## src/rtl/std_fifo_pkg.sv

```systemverilog
// Shared definitions for the standard FIFO family: output mode constants and
// the ceiling-log2 helper used to size pointers and counters.
`timescale 1ns/1ps
package std_fifo_pkg;

    // Output mode selectors for the FWFT parameter.
    localparam int FIFO_MODE_REG  = 0;
    localparam int FIFO_MODE_FWFT = 1;

    // Ceiling log2: log2(1)=0, log2(2)=1, log2(5)=3, log2(64)=6.
    // Values of 0 or 1 both return 0.
    function automatic int log2(input int value);
        int result;
        int v;
        result = 0;
        v      = value - 1;
        while (v > 0) begin
            result = result + 1;
            v      = v >> 1;
        end
        return result;
    endfunction

endpackage

```

## src/rtl/std_fifo_ram.sv

```systemverilog
// Simple dual-port storage for the standard FIFO: one write port, one read
// port, registered read data, no reset. A read and a write to the same address
// at the same edge return the previously stored word.
`timescale 1ns/1ps
module std_fifo_ram #(
    parameter int WIDTH  = 8,
    parameter int DEPTH  = 64,
    parameter int ADDR_W = 6
) (
    input  logic              clk,
    input  logic              we,
    input  logic [ADDR_W-1:0] waddr,
    input  logic [WIDTH-1:0]  wdata,
    input  logic              re,
    input  logic [ADDR_W-1:0] raddr,
    output logic [WIDTH-1:0]  rdata
);

    logic [WIDTH-1:0] mem [DEPTH];

    // Write port: store the incoming word when enabled.
    always_ff @(posedge clk) begin
        if (we) begin
            mem[waddr] <= wdata;
        end
    end

    // Read port: registered read, sees the contents from before this edge's write.
    always_ff @(posedge clk) begin
        if (re) begin
            rdata <= mem[raddr];
        end
    end

endmodule

```

## src/rtl/std_fifo_flex.sv

```systemverilog
// Parametrised single-clock FIFO with selectable registered-read or
// first-word-fall-through output, run-time almost-empty/almost-full thresholds
// and sticky overflow/underflow flags. Illegal pushes/pops are simply dropped.
//
// Datapath: the storage read port is always prefetching the word at the read
// pointer as it will be after the current edge, so the oldest stored word is
// available at every edge. When a word is written into the very slot being
// prefetched, the storage returns the old contents; a one-word bypass register
// captures the written data and substitutes it for that one cycle.
//
// In registered mode q is loaded from the oldest stored word on each accepted
// pop. In FWFT mode q is the head register: it holds the oldest word whenever
// the FIFO is non-empty, is loaded straight from d when pushing into an empty
// FIFO, and is refilled from storage when popped. count includes the head.
`timescale 1ns/1ps
module std_fifo_flex
    import std_fifo_pkg::*;
#(
    parameter int WIDTH = 8,
    parameter int DEPTH = 64,
    parameter int FWFT  = FIFO_MODE_REG
) (
    input  logic                  clk,
    input  logic                  rst,
    input  logic                  push,
    input  logic                  pop,
    input  logic [WIDTH-1:0]      d,
    output logic [WIDTH-1:0]      q,
    output logic                  full,
    output logic                  empty,
    output logic [log2(DEPTH):0]  count,
    input  logic [log2(DEPTH):0]  ae_thresh,
    input  logic [log2(DEPTH):0]  af_thresh,
    output logic                  almost_empty,
    output logic                  almost_full,
    input  logic                  err_clr,
    output logic                  overflow,
    output logic                  underflow
);

    localparam int              ADDR_W    = log2(DEPTH);
    localparam logic [ADDR_W:0] DEPTH_CNT = (ADDR_W + 1)'(DEPTH);
    localparam logic [ADDR_W:0] PTR_ONE   = (ADDR_W + 1)'(1);
    localparam logic [ADDR_W:0] PTR_ZERO  = '0;
    localparam bit              IS_FWFT   = (FWFT == FIFO_MODE_FWFT);

    logic [ADDR_W:0]  wr_ptr;
    logic [ADDR_W:0]  rd_ptr;
    logic [ADDR_W:0]  rd_ptr_nxt;
    logic [ADDR_W:0]  count_nxt;
    logic             pop_acc;
    logic             push_acc;
    logic             ram_we;
    logic             ram_has_data;
    logic             load_from_ram;
    logic             load_from_d;
    logic             stale;
    logic             stale_nxt;
    logic [WIDTH-1:0] ram_rdata;
    logic [WIDTH-1:0] bypass_data;
    logic [WIDTH-1:0] ram_head;

    // Acceptance rules and the next occupancy.
    always_comb begin
        pop_acc   = pop & ~empty;
        push_acc  = push & (~full | pop_acc);
        count_nxt = count + {{ADDR_W{1'b0}}, push_acc} - {{ADDR_W{1'b0}}, pop_acc};
    end

    // Routing of words between d, storage and the output register.
    always_comb begin
        load_from_ram = 1'b0;
        load_from_d   = 1'b0;
        ram_we        = push_acc;
        ram_has_data  = (wr_ptr != rd_ptr);
        if (IS_FWFT) begin
            if (pop_acc || empty) begin
                if (ram_has_data) begin
                    load_from_ram = 1'b1;
                end else if (push_acc) begin
                    load_from_d = 1'b1;
                    ram_we      = 1'b0;
                end
            end
        end else begin
            load_from_ram = pop_acc;
        end
        rd_ptr_nxt = rd_ptr + (load_from_ram ? PTR_ONE : PTR_ZERO);
        stale_nxt  = ram_we && (wr_ptr[ADDR_W-1:0] == rd_ptr_nxt[ADDR_W-1:0]);
    end

    assign ram_head = stale ? bypass_data : ram_rdata;

    std_fifo_ram #(
        .WIDTH  (WIDTH),
        .DEPTH  (DEPTH),
        .ADDR_W (ADDR_W)
    ) u_ram (
        .clk   (clk),
        .we    (ram_we),
        .waddr (wr_ptr[ADDR_W-1:0]),
        .wdata (d),
        .re    (1'b1),
        .raddr (rd_ptr_nxt[ADDR_W-1:0]),
        .rdata (ram_rdata)
    );

    // Storage pointers advance on writes into and reads out of storage.
    always_ff @(posedge clk or negedge rst) begin
        if (!rst) begin
            wr_ptr <= '0;
            rd_ptr <= '0;
        end else begin
            if (ram_we) begin
                wr_ptr <= wr_ptr + PTR_ONE;
            end
            rd_ptr <= rd_ptr_nxt;
        end
    end

    // Occupancy with full/empty flags registered alongside it.
    always_ff @(posedge clk or negedge rst) begin
        if (!rst) begin
            count <= '0;
            full  <= 1'b0;
            empty <= 1'b1;
        end else begin
            count <= count_nxt;
            full  <= (count_nxt == DEPTH_CNT);
            empty <= (count_nxt == PTR_ZERO);
        end
    end

    // Output register: reloaded only when a new word is delivered, else holds.
    always_ff @(posedge clk or negedge rst) begin
        if (!rst) begin
            q <= '0;
        end else if (load_from_ram) begin
            q <= ram_head;
        end else if (load_from_d) begin
            q <= d;
        end
    end

    // Marks when the storage read returned pre-write data for the prefetched slot.
    always_ff @(posedge clk or negedge rst) begin
        if (!rst) begin
            stale <= 1'b0;
        end else begin
            stale <= stale_nxt;
        end
    end

    // Copy of the last written word, used while the prefetch is stale.
    always_ff @(posedge clk) begin
        bypass_data <= d;
    end

    // Sticky error flags; a new error wins over a simultaneous clear.
    always_ff @(posedge clk or negedge rst) begin
        if (!rst) begin
            overflow  <= 1'b0;
            underflow <= 1'b0;
        end else begin
            overflow  <= (push & ~push_acc) | (overflow & ~err_clr);
            underflow <= (pop & ~pop_acc) | (underflow & ~err_clr);
        end
    end

    assign almost_empty = (count <= ae_thresh);
    assign almost_full  = (count >= af_thresh);

endmodule

```

## config.mk

```make
export PLATFORM = ihp-sg13g2
export DESIGN_NAME = std_fifo_flex
export DESIGN_NICKNAME = d
export VERILOG_FILES = /design/src/rtl/std_fifo_pkg.sv /design/src/rtl/std_fifo_ram.sv /design/src/rtl/std_fifo_flex.sv
export SDC_FILE = /design/constraint.sdc
export NUM_CORES = 1
export LEC_CHECK = 0
export BUFFER_PORTS_ARGS = -buffer_cell sg13g2_buf_2
export CORE_ASPECT_RATIO = 1.75
export CORE_MARGIN = 20
export CORE_UTILIZATION = 35
export DETAILED_ROUTE_END_ITERATION = 10
export HOLD_SLACK_MARGIN = 0.1
export PLACE_DENSITY = 0.56
export SLEW_MARGIN = 10
export SYNTH_ARGS = -nofsm -noshare
export SYNTH_HDL_FRONTEND = slang
export SYNTH_SLANG_ARGS = --single-unit
```

## constraint.sdc

```tcl
create_clock -name clk -period 2.45 [get_ports clk]
set_clock_uncertainty 0.15 [all_clocks]
set_input_delay 0.49 -clock clk [delete_from_list [all_inputs] [get_ports clk]]
set_output_delay 0.49 -clock clk [all_outputs]
set_load 0.01 [all_outputs]
```

## After elaboration in Yosys (flattened, before gate mapping)

Memories as Yosys holds them, arrays and structs flattened. A register that Yosys moved wholly into a read port is not among the register bits.
Index checks and enable logic that the tools add are counted.

| word-level totals | value |
|---|---|
| register bits after elaboration | 42 |
| RAM bits | 512 |
| bits of input ports | 27 |
| output and inout bits | 21 |
| logic and storage cells | 40 |
| memories kept | 1 |

Memories:

| name | depth | bits a word | read ports | clocked after memory_dff | wr ports | line | text |
|---|---|---|---|---|---|---|---|
| u_ram.mem | 64 | 8 | 1 | 1 | 1 | std_fifo_ram.sv:19 | `logic [WIDTH-1:0] mem [DEPTH];` |

| cells by class | value |
|---|---|
| add/subtract/negate cells | 4 |
| $lt $le $gt $ge | 2 |
| eq/ne operators | 2 |
| muxes and demuxes | 5 |
| bitwise operators | 14 |
| reductions and logical operators | 2 |

Operator list:

| operator | count |
|---|---|
| $mux 8 | 2 |
| $add 7x1->7 | 2 |
| $add 7x1->7 const B | 1 |
| $eq 7x7->1 const B | 1 |
| $ge 7x7->1 | 1 |
| $le 7x7->1 | 1 |
| $logic_not 7->1 | 1 |
| $sub 7x1->7 | 1 |
| $and 1x1->1 | 6 |
| $eq 6x6->1 | 1 |
| $not 1->1 | 5 |
| $mux 1 | 3 |
| $or 1x1->1 | 3 |
| $logic_and 1x1->1 | 1 |

## Depth between registers and ports, before layout

Gate-level depths: netlist of run 1.

| depth | value |
|---|---|
| word-level depth | 7 |
| gate-level depth with buffers | 14 |
| gate-level depth less buffers | 9 |

## Modules after synthesis

Synthesis of run 1 repeated with hierarchy kept, for this count alone.

| unflattened totals | value |
|---|---|
| cells, all modules | 1,922 |
| area total of the unflattened synthesis | 49,390.9 µm² |

Modules (own cells, without submodules):

| module | times used | cells each | area each (µm²) | seq. area each (µm²) |
|---|---|---|---|---|
| std_fifo_ram | 1 | 1,702 | 45,597.3 | 25,474.2 |
| std_fifo_flex | 1 | 220 | 3,793.6 | 1,959.6 |

## Worst setup path after synthesis of run 1

OpenSTA, ideal clock, no wires.

| timing | value |
|---|---|
| kind | input to register |
| start | input port pop |
| end | register u_ram.rdata[4], read port of u_ram.mem |
| setup time | 0.124 ns |
| arrival time | 1.711 ns |
| required time | 2.176 ns |
| slack | 0.465 ns |
| stages | 10 |
| buffers on the path | 3 |
| path through | buf_8 > nand4_1 > xnor2_1 > buf_8 > buf_16 > mux4_1 > mux2_1 > a221oi_1 > nor2_1 > or4_1 |

| between the ends | value |
|---|---|
| cells in the longest elaborated chain, start to end | 3 |

RTL lines:

| what | line | text |
|---|---|---|
| from (decl) | std_fifo_flex.sv:26 | `input logic pop,` |
| $and 1x1->1 | std_fifo_flex.sv:65 | `pop_acc = pop & ~empty;` |
| $mux 1 | std_fifo_flex.sv:88 | `rd_ptr_nxt = rd_ptr + (load_from_ram ? PTR_ONE : PTR_ZERO);` |
| $add 7x1->7 | std_fifo_flex.sv:88 |  |
| to (decl) | std_fifo_ram.sv:16 | `output logic [WIDTH-1:0] rdata` |

No other way between the ends.
A chain may end at the register's enable or synchronous reset.

## Final worst setup path of run 1

| timing | value |
|---|---|
| start | register rd_ptr[0] |
| end | register u_ram.rdata[3], read port of u_ram.mem |

| between the ends | value |
|---|---|
| cells in the longest elaborated chain, start to end | 1 |

RTL lines:

| what | line | text |
|---|---|---|
| from (decl) | std_fifo_flex.sv:48 | `logic [ADDR_W:0] rd_ptr;` |
| from (signal assigned) | std_fifo_flex.sv:117 | `rd_ptr <= rd_ptr_nxt;` |
| $add 7x1->7 | std_fifo_flex.sv:88 |  |

No other way between the ends.

==> results_dict.tcl, run 1 <==
set metrics [dict create \
    drive_gt1_frac 0.107 \
    root_buffer "buf_16" \
    tap_cells 0 \
    place.gp.congestion 0.506 \
    via_per_inst 6.22 \
    clock.fmax_mhz 434 \
    grt_antenna_before_repair 1 \
    clkTransAtPathRegs_ps 30 \
    postSynthCellCount 2303 \
    cts_buffers 87 \
    ys.flop_type "dfrbpq_1" \
    setup_viol 0 \
    cp-start-kind "flip-flop" \
    grt_pass1_vias 19794 \
    fin_util 0.423 \
    arrival_ps 2350 \
    synth.cell_area_um2 49600 \
    cellPowerDensity_nw_per_um2 651 \
    drv_cap 0 \
    dieArea_um2 175000 \
    clock_sinks 560 \
    min_period_ps 2300 \
    die_w_um 325 \
    rrSetupSlack_ps 150 \
    layout.nets 3135 \
    peakVddDrop_v 0.0221 \
    cts.path.max_buffers 3 \
    wl_metal2_um 66800 \
    drv_fanout 1 \
    max_slew_margin 0.827 \
    synth.most_common_cell "dfrbpq_1" \
    synth_top_cell_area_share 0.553 \
    tightest_slew_ps 434 \
    p_leak_nw 5440 \
    first_pass_iters 6 \
    dr_total_vias 19386 \
    yosysSeqAreaShare 0.553 \
    overflow 0 \
    slew_viol_final 0 \
    crit_fanout 8 \
    hpwlAfterDp_um 89000 \
    run_status "complete, but fails checks" \
    finalHoldViolCount 0 \
    totalWireLength_um 115000 \
    yosys_warnings 1 \
    ant_nets 0 \
    route.detailed.drc 0 \
    synth_largest_area_cell "dfrbpq_1" \
    worst_ep_required_time_ps 2500 \
    core.rowCount 131 \
    hp-class "flip-flop to flip-flop" \
    wl_per_cell_um 37.1 \
    start_util 0.353 \
    holdWs_ps 130 \
    metal3_length_um 42900 \
    grtUsageTotal 0.0855 \
    synthToLayoutAreaGrowth_pct 20.1 \
    fp.dieH_um 538 \
    synthDistinctLibCells 39 \
    drt_iter0_drc 1133 \
    syn_area_per_cell_um2 21.5 \
    fin_tns_setup_ps 0 \
    wl_metal4_um 5680 \
    ys_top_cells_by_count "560 x dfrbpq_1, 552 x mux2_1, 278 x nand2_1, 136 x nand3_1, 104 x buf_2" \
    netlist_top_cells_area "dfrbpq_1 55%, mux2_1 20%, nand2_1 4.1%, mux4_1 3.4%, nand3_1 2.5%" \
    critPathCaptureType "flip-flop" \
    grt_pass1_wl_um 165000 \
    cts.htree.levels 4 \
    core_um2 141000 \
    portBuffers 47 \
    cts_tree "built" \
    clk_latency_ps 350 \
    io_pins 48 \
    critical_path_class "flip-flop to flip-flop" \
    antennaDiodeCount 0 \
    failed_checks "max-fanout violations" \
    fin_crit_sh 0.941 \
    grt_max_degree 17 \
    ys_seq_elements 560 \
]
-- placed cells by master, fill, tap and decap left out, types with 5 or more instances in the layout --
cell type / synthesis / routed
buf_8: 22 / 33
a221oi_1: 9 / 9
dfrbpq_1: 560 / 560
dlygate4sd3_1: 0 / 5
nor4_1: 9 / 9
a21o_1: 5 / 5
nor2_1: 78 / 78
o21ai_1: 83 / 83
a21oi_1: 49 / 46
mux2_1: 552 / 552
a22oi_1: 21 / 21
nand3_1: 136 / 136
buf_2: 104 / 151
nor3_1: 44 / 43
buf_16: 3 / 99
xnor2_1: 25 / 25
inv_1: 18 / 18
nand4_1: 30 / 30
mux4_1: 44 / 44
nand2b_1: 45 / 45
buf_1: 100 / 216
nor2b_1: 21 / 21
nand2_1: 278 / 278
buf_4: 22 / 33
tiehi: 1 / 528
and2_1: 12 / 12
-- flip-flops by register name (all words and copies together), names as in the netlist --
register,flops
u_ram.rdata,8
q,8
full,1
count,7
rd_ptr,6
underflow,1
empty,1
bypass_data,8
stale,1
overflow,1
u_ram.mem,512
wr_ptr,6
-- cell type report --
type                    count  area, um2
fillers                  8310      81100
flip-flops and latches    560      27400
multi-input cells        1468      19400
clock buffers              97       4400
repair buffers            440       4370
tie cells                 528       3830
inverters                  23        156
-- worst max-delay path: stages (launching register included) --
cell and delay, ps:
dfrbpq_1 200, buf_1 230, buf_1 220, or2_1 120, o21ai_1 60, buf_2 120, buf_8 100, buf_8 90
buf_4 90, nand3_1 60, nand4_1 230, buf_4 140, nand3_1 50, a21oi_2 140, nor3_1 160
-- routing by layer --
| metal | GRT usage | share of wire | up-vias |
|---|---|---|---|
| Metal1 | - | - | 9604 |
| Metal2 | 0.237 | 0.58 | 9205 |
| Metal3 | 0.113 | 0.37 | 573 |
| Metal4 | 0.00573 | 0.049 | 4 |
| Metal5 | 0 | 0.00049 | - |
-- cell families after synthesis --
kind of cell | after synthesis | share of synthesized area
compound gates | 167 | 0.0326
xor+xnor | 26 | 0.00761
buf+inv | 274 | 0.0564
flops | 560 | 0.553
mux | 596 | 0.236
other cells | 1 | 0.000146
simple gates | 679 | 0.115
-- stage by stage --
step	power (mW)	std cells	setup WS [ps]	instance area (um2)
global route	40.4	3116	-13.4	59600
CTS	38.8	3109	90.5	59500
floorplan	25.6	2830	465	53400
finish	38.8	3116	145	59600
detailed placement	30.2	3010	-216	55000
global placement	30.0	3009	-212	55000
-- repair_timing --
item | in CTS | in global routing
setup endpoints to repair | 4 | 4
setup buffers | 1 | 3
gates resized for setup | 1 | 4
pin swaps | 1 | 4
hold endpoints to repair | 1 | 5
hold buffers | 1 | 4
-- path summary, 6_finish.rpt --
path | from | to | cells past startpoint
setup / recovery | rd_ptr[0] | u_ram.rdata[3] | 14
hold / removal | q[3] | q[3] | 2
setup reg to reg | rd_ptr[0] | u_ram.rdata[3] | 14
hold reg to reg | q[3] | q[3] | 2
max in group asynchronous | rst | wr_ptr[1] | 4
min in group asynchronous | rst | count[2] | 2
-- power by group --
group          switching (mW)  internal (mW)
logic                    6.06           5.91
clock network            2.88           5.74
registers                1.27           16.9
(Power assumes the default switching activity.)
==> run 2, diff against run 1 <==
--- a/config.mk
+++ b/config.mk
@@ -6,9 +6,10 @@
 export NUM_CORES = 1
 export LEC_CHECK = 0
 export BUFFER_PORTS_ARGS = -buffer_cell sg13g2_buf_2
-export CORE_ASPECT_RATIO = 1.75
+export CORE_ASPECT_RATIO = 0.5
 export CORE_MARGIN = 20
 export CORE_UTILIZATION = 35
+export CTS_BUF_LIST = sg13g2_buf_2 sg13g2_buf_4 sg13g2_buf_8
 export DETAILED_ROUTE_END_ITERATION = 10
 export HOLD_SLACK_MARGIN = 0.1
 export PLACE_DENSITY = 0.56
==> run 2 against run 1 <==
The flow still finishes with violations (max-fanout violations). Setup slack worse by 37 ps. Register-to-register slack worse by 40 ps. Wire length down 5.9%. Non-clock buffer count up 8. Highest routed layer unchanged.
==> results_dict.tcl, run 2 (synthesis results as in run 1) <==
set metrics [dict create \
    run_status "complete, but fails checks" \
    failed_checks "max-fanout violations" \
    root_buffer "buf_8" \
    cts_buffers 87 \
    peakVddDrop_v 0.0157 \
    dr_total_vias 18354 \
    crit_fanout 8 \
    startpoint "rd_ptr[0]" \
    grt_max_degree 17 \
    fp.dieH_um 306 \
    grt_pass1_wl_um 158000 \
    finalHoldViolCount 0 \
    core_um2 139000 \
    drv_fanout 1 \
    clock_sinks 560 \
    layout_common_cells "559 x dfrbpq_1, 552 x mux2_1, 528 x tiehi, 278 x nand2_1, 222 x buf_1" \
    finalNonFillerCells 3124 \
    rsz0062_at_grt "no" \
    via_per_inst 5.88 \
    drt_iter0_drc 717 \
    drive_gt1_frac 0.108 \
    hp-class "flip-flop to flip-flop" \
    mostFrequentLayoutCell "dfrbpq_1" \
    clkTransAtPathRegs_ps 40 \
    clock.fmax_mhz 427 \
    arrival_ps 2440 \
    synthToLayoutAreaGrowth_pct 17.0 \
    setup_viol 0 \
    rrSetupSlack_ps 110 \
    critical_path_class "flip-flop to flip-flop" \
    r2r-start "rd_ptr[0]" \
    place.gp.congestion 0.474 \
    r2r_end "u_ram.rdata[6]" \
    clk_latency_ps 370 \
    worst_ep_required_time_ps 2550 \
    largest_reg_flops 512 \
    tap_cells 0 \
    hpwlAfterDp_um 83600 \
    holdWs_ps 129 \
    antennaDiodeCount 0 \
    route.detailed.drc 0 \
    timing.critical_path.to "u_ram.rdata[6]" \
    totalWireLength_um 109000 \
    largest_register "u_ram.mem" \
    core.rowCount 69 \
    critPathCaptureType "flip-flop" \
    cts_tree "built" \
    wl_per_cell_um 34.8 \
    cellPowerDensity_nw_per_um2 602 \
    place_inst 3024 \
    first_pass_iters 5 \
    portBuffers 47 \
    worst_slack_ps 108 \
    r2r.worst_path.cells 13 \
    overflow 0 \
    min_period_ps 2340 \
    io_pins 48 \
    die_w_um 572 \
    max_slew_margin 0.827 \
    cts.path.max_buffers 3 \
    cts.htree.levels 4 \
    grt_antenna_before_repair 0 \
    layout.nets 3143 \
    slew_viol_final 0 \
    ant_nets 0 \
    start_util 0.358 \
    grt_pass1_vias 20014 \
    cp-start-kind "flip-flop" \
    dp_slack_ps -130 \
    fin_util 0.419 \
    p_leak_nw 5380 \
    drv_cap 0 \
    fin_crit_sh 0.956 \
    grtUsageTotal 0.0794 \
    tightest_slew_ps 433 \
    dieArea_um2 175000 \
]
## run 2: cell type report
type                            instances  area (um2)
Multi-Input combinational cell       1468       19400
Inverter                               23         158
Timing Repair Buffer                  448        4970
Clock buffer                           97        2290
Tie cell                              528        3830
Sequential cell                       560       27400
Fill cell                            8192       80700
## run 2: critical path: stages (launching register included)
cell and delay, ps:
dfrbpq_1 210, buf_1 190, nand3_1 120, buf_4 130, nor3_2 130, xnor2_1 140, buf_2 120, inv_4 50
buf_4 110, nor3_1 110, a21oi_1 70, nand4_1 110, nand4_1 340, or4_1 240
## run 2: power by group
| group | switching (mW) | internal [mW] |
|---|---|---|
| Combinational | 5.80 | 5.72 |
| Sequential | 1.21 | 16.9 |
| Clock | 2.38 | 2.91 |
| Total | 9.39 | 25.5 |
## run 2: per-stage QoR
stage	power, mW	TNS, ps	area (um2)
global route	36.5	0	58100
CTS	35.0	0	58000
finish	34.9	0	58100
detailed placement	29.7	-320	55700
floorplan	25.6	0	53400
global placement	29.6	-751	55700
## run 2: how the worst min path moves through the flow
stage	startpoint	cells after the start	slack [ps]	to
after floorplan	u_ram.mem[38][0]	2	130	u_ram.mem[38][0]
after global placement	q[4]	2	120	q[4]
after detailed placement	q[7]	2	130	q[7]
after CTS	q[7]	2	130	q[7]
after global routing	rst	1	120	count[3]
final	q[7]	2	130	q[7]
## run 2: per-layer routing
metal   up-vias  share of wire  global-route usage  wire [um]
Metal1     9612              -                   -          -
Metal4        8          0.012            0.000403       1340
Metal2     8509           0.46               0.162      49700
Metal5        -         0.0033            0.000938        356
Metal3      225           0.53               0.154      57200
## run 2: repair_timing
item                                    in CTS  in global routing
endpoints found under the hold margin        1                  0
hold buffers                                 1                  0
resized for setup                            0                  4
setup buffers                                0                  2
endpoints found under the setup margin       0                  3
==> run 3, diff against run 2 <==
--- a/config.mk
+++ b/config.mk
@@ -11,6 +11,7 @@
 export CORE_UTILIZATION = 35
 export CTS_BUF_LIST = sg13g2_buf_2 sg13g2_buf_4 sg13g2_buf_8
 export DETAILED_ROUTE_END_ITERATION = 10
+export GPL_TIMING_DRIVEN = 0
 export HOLD_SLACK_MARGIN = 0.1
 export PLACE_DENSITY = 0.56
 export SLEW_MARGIN = 10
==> run 3 against run 2 <==
The run ends with max-fanout violations, negative setup slack unresolved. Critical path type unchanged. Cell area up 2.4%. Sequential cell count unchanged. Combinational power up 39%. Largest power group unchanged. Fmax down 4.4%. Sequential power about the same. Via count up 8.9%. Global-route usage up 3.0 points. Non-clock buffer count up 43.
==> results_dict.tcl, run 3 (synthesis results as in run 1) <==
set metrics [dict create \
    run_status "complete, but fails checks" \
    failed_checks "max-fanout violations, negative setup slack" \
    p_sw_frac 0.309 \
    clock_sinks 560 \
    grt_pass1_wl_um 202000 \
    min_period_ps 2450 \
    route.detailed.drc 0 \
    crit_buf_inv 7 \
    max_slew_margin 0.694 \
    fin_util 0.429 \
    setup_viol 1 \
    grt_pass1_vias 20468 \
    drt_iter0_drc 1460 \
    io_pins 48 \
    crit_fanout 8 \
    dr_total_vias 19983 \
    nFillCells 8111 \
    via_per_inst 6.31 \
    overflow 0 \
    place.gp.congestion 0.512 \
    clock_power_share 0.138 \
    layout.nets 3186 \
    rsz0062_at_grt "yes" \
    crit_path_cell_trace "buf_8 -> buf_4 -> buf_4 -> nor2b_1 -> nand2_1 -> o21ai_1 -> buf_4 -> buf_8 -> buf_2 -> buf_4 -> nand3_1 -> nand3_1 -> o21ai_1 -> nor2_1 -> nor4_2" \
    fin_crit_sh 1.00 \
    clk_latency_ps 390 \
    grt_antenna_before_repair 2 \
    arrival_ps 2500 \
    worst_ep_required_time_ps 2500 \
    cpMostUsedCell "buf_4" \
    cp-start-kind "flip-flop" \
    cp_slowest_cell "o21ai_1" \
    portBuffers 45 \
    slowest_delay_ps 430 \
    multi_input_area_um2 19600 \
    dieArea_um2 175000 \
    root_buffer "buf_8" \
    hp-class "flip-flop to flip-flop" \
    largest_reg_flops 512 \
    cellPowerDensity_nw_per_um2 662 \
    seq_area_um2 27400 \
    tightest_slew_ps 766 \
    cts_buffers 87 \
    cts.htree.levels 4 \
    synthToLayoutAreaGrowth_pct 19.9 \
    clock.fmax_mhz 408 \
    first_pass_iters 4 \
    cts_tree "built" \
    p_leak_nw 5320 \
    p_sw_mw 12.2 \
    drive_gt1_frac 0.134 \
    die_w_um 572 \
    fp.dieH_um 306 \
    totalPowerFinal_mw 39.4 \
    cts.path.max_buffers 3 \
    peakVddDrop_v 0.0206 \
    worst_slack_ps -0.284 \
    grt_max_degree 17 \
    critical_path_class "flip-flop to flip-flop" \
    start_util 0.358 \
    largest_register "u_ram.mem" \
    core.rowCount 69 \
    totalWireLength_um 151000 \
    wl_per_cell_um 47.8 \
    holdWs_ps 133 \
    drv_cap 0 \
    grtUsageTotal 0.110 \
    share_comb_of_total_power 0.405 \
    slew_viol_final 0 \
    core_um2 139000 \
    layout_common_cells "558 x dfrbpq_1, 552 x mux2_1, 528 x tiehi, 261 x nand2_1, 209 x buf_1" \
    ant_nets 0 \
    mostFrequentLayoutCell "dfrbpq_1" \
    critPathCaptureType "flip-flop" \
    tap_cells 0 \
    drv_fanout 1 \
    clkTransAtPathRegs_ps 30 \
    rrSetupSlack_ps -0.3 \
    hpwlAfterDp_um 118000 \
    critPathTopFamily "buffers and inverters" \
    finalHoldViolCount 0 \
    p_int_mw 27.2 \
    pwr-share-seq 0.457 \
]
-- run 3: worst paths after layout --
path	depth (start not counted)	start	end
worst min-delay path	2	q[0]	q[0]
worst max-delay path	15	rd_ptr[0]	u_ram.rdata[5]
worst max register to register	15	rd_ptr[0]	u_ram.rdata[5]
worst min register to register	2	q[0]	q[0]
max in group asynchronous	4	rst	q[0]
min in group asynchronous	2	rst	count[4]
-- run 3: tightest hold or removal path: cells and delay by family, from the launching register on --
| kind | cells | cell delay [ps] |
|---|---|---|
| AOI/OAI and AO/OA | 1 | 40 |
| DFF | 1 | 180 |
| and+or+nand+nor | 1 | 40 |
-- run 3: per-layer routing --
metal	vias up	global-route usage	routed length, um	part of all wire
Metal5	-	0.000996	396	0.0026
Metal4	27	0.00960	6410	0.042
Metal2	9648	0.224	66800	0.44
Metal3	587	0.206	77900	0.51
Metal1	9721	-	-	-
-- run 3: metrics by stage --
step / setup slack (ps) / cell area, um2 / cells / TNS (ps)
global placement: -539 / 53800 / 2875 / -2960
detailed placement: -1430 / 54900 / 3023 / -12290
CTS: -76.4 / 59000 / 3154 / -227
global route: -39.9 / 59500 / 3167 / -72.5
finish: -0.284 / 59500 / 3169 / -0.284
floorplan: 465 / 53400 / 2830 / 0
-- run 3: final cells by class --
type                            instances  area share
Antenna cell                            2    0.000183
Sequential cell                       560       0.461
Clock buffer                           97      0.0385
Buffer                                248      0.0513
Inverter                               23     0.00311
Tie cell                              528      0.0644
Timing Repair Buffer                  243      0.0518
Multi-Input combinational cell       1468       0.329
-- run 3: power by group through the flow --
stage / Clock, mW / Sequential, mW / Combinational [mW]
floorplan: 0 / 17.7 / 7.86
global placement: 0 / 18.0 / 12.3
detailed placement: 0 / 18.1 / 13.4
CTS: 5.38 / 18.0 / 15.2
global route: 5.71 / 18.2 / 16.7
finish: 5.42 / 18.0 / 16.0
-- run 3: what timing repair did --
| action | CTS | global route |
|---|---|---|
| setup buffers | 25 | 19 |
| endpoints found under the setup margin | 10 | 15 |
| hold buffers | 9 | 1 |
| gates resized for setup | 205 | 67 |
| pin swaps | 31 | 39 |
| hold endpoints to repair | 9 | 1 |
| gates cloned | 0 | 0 |
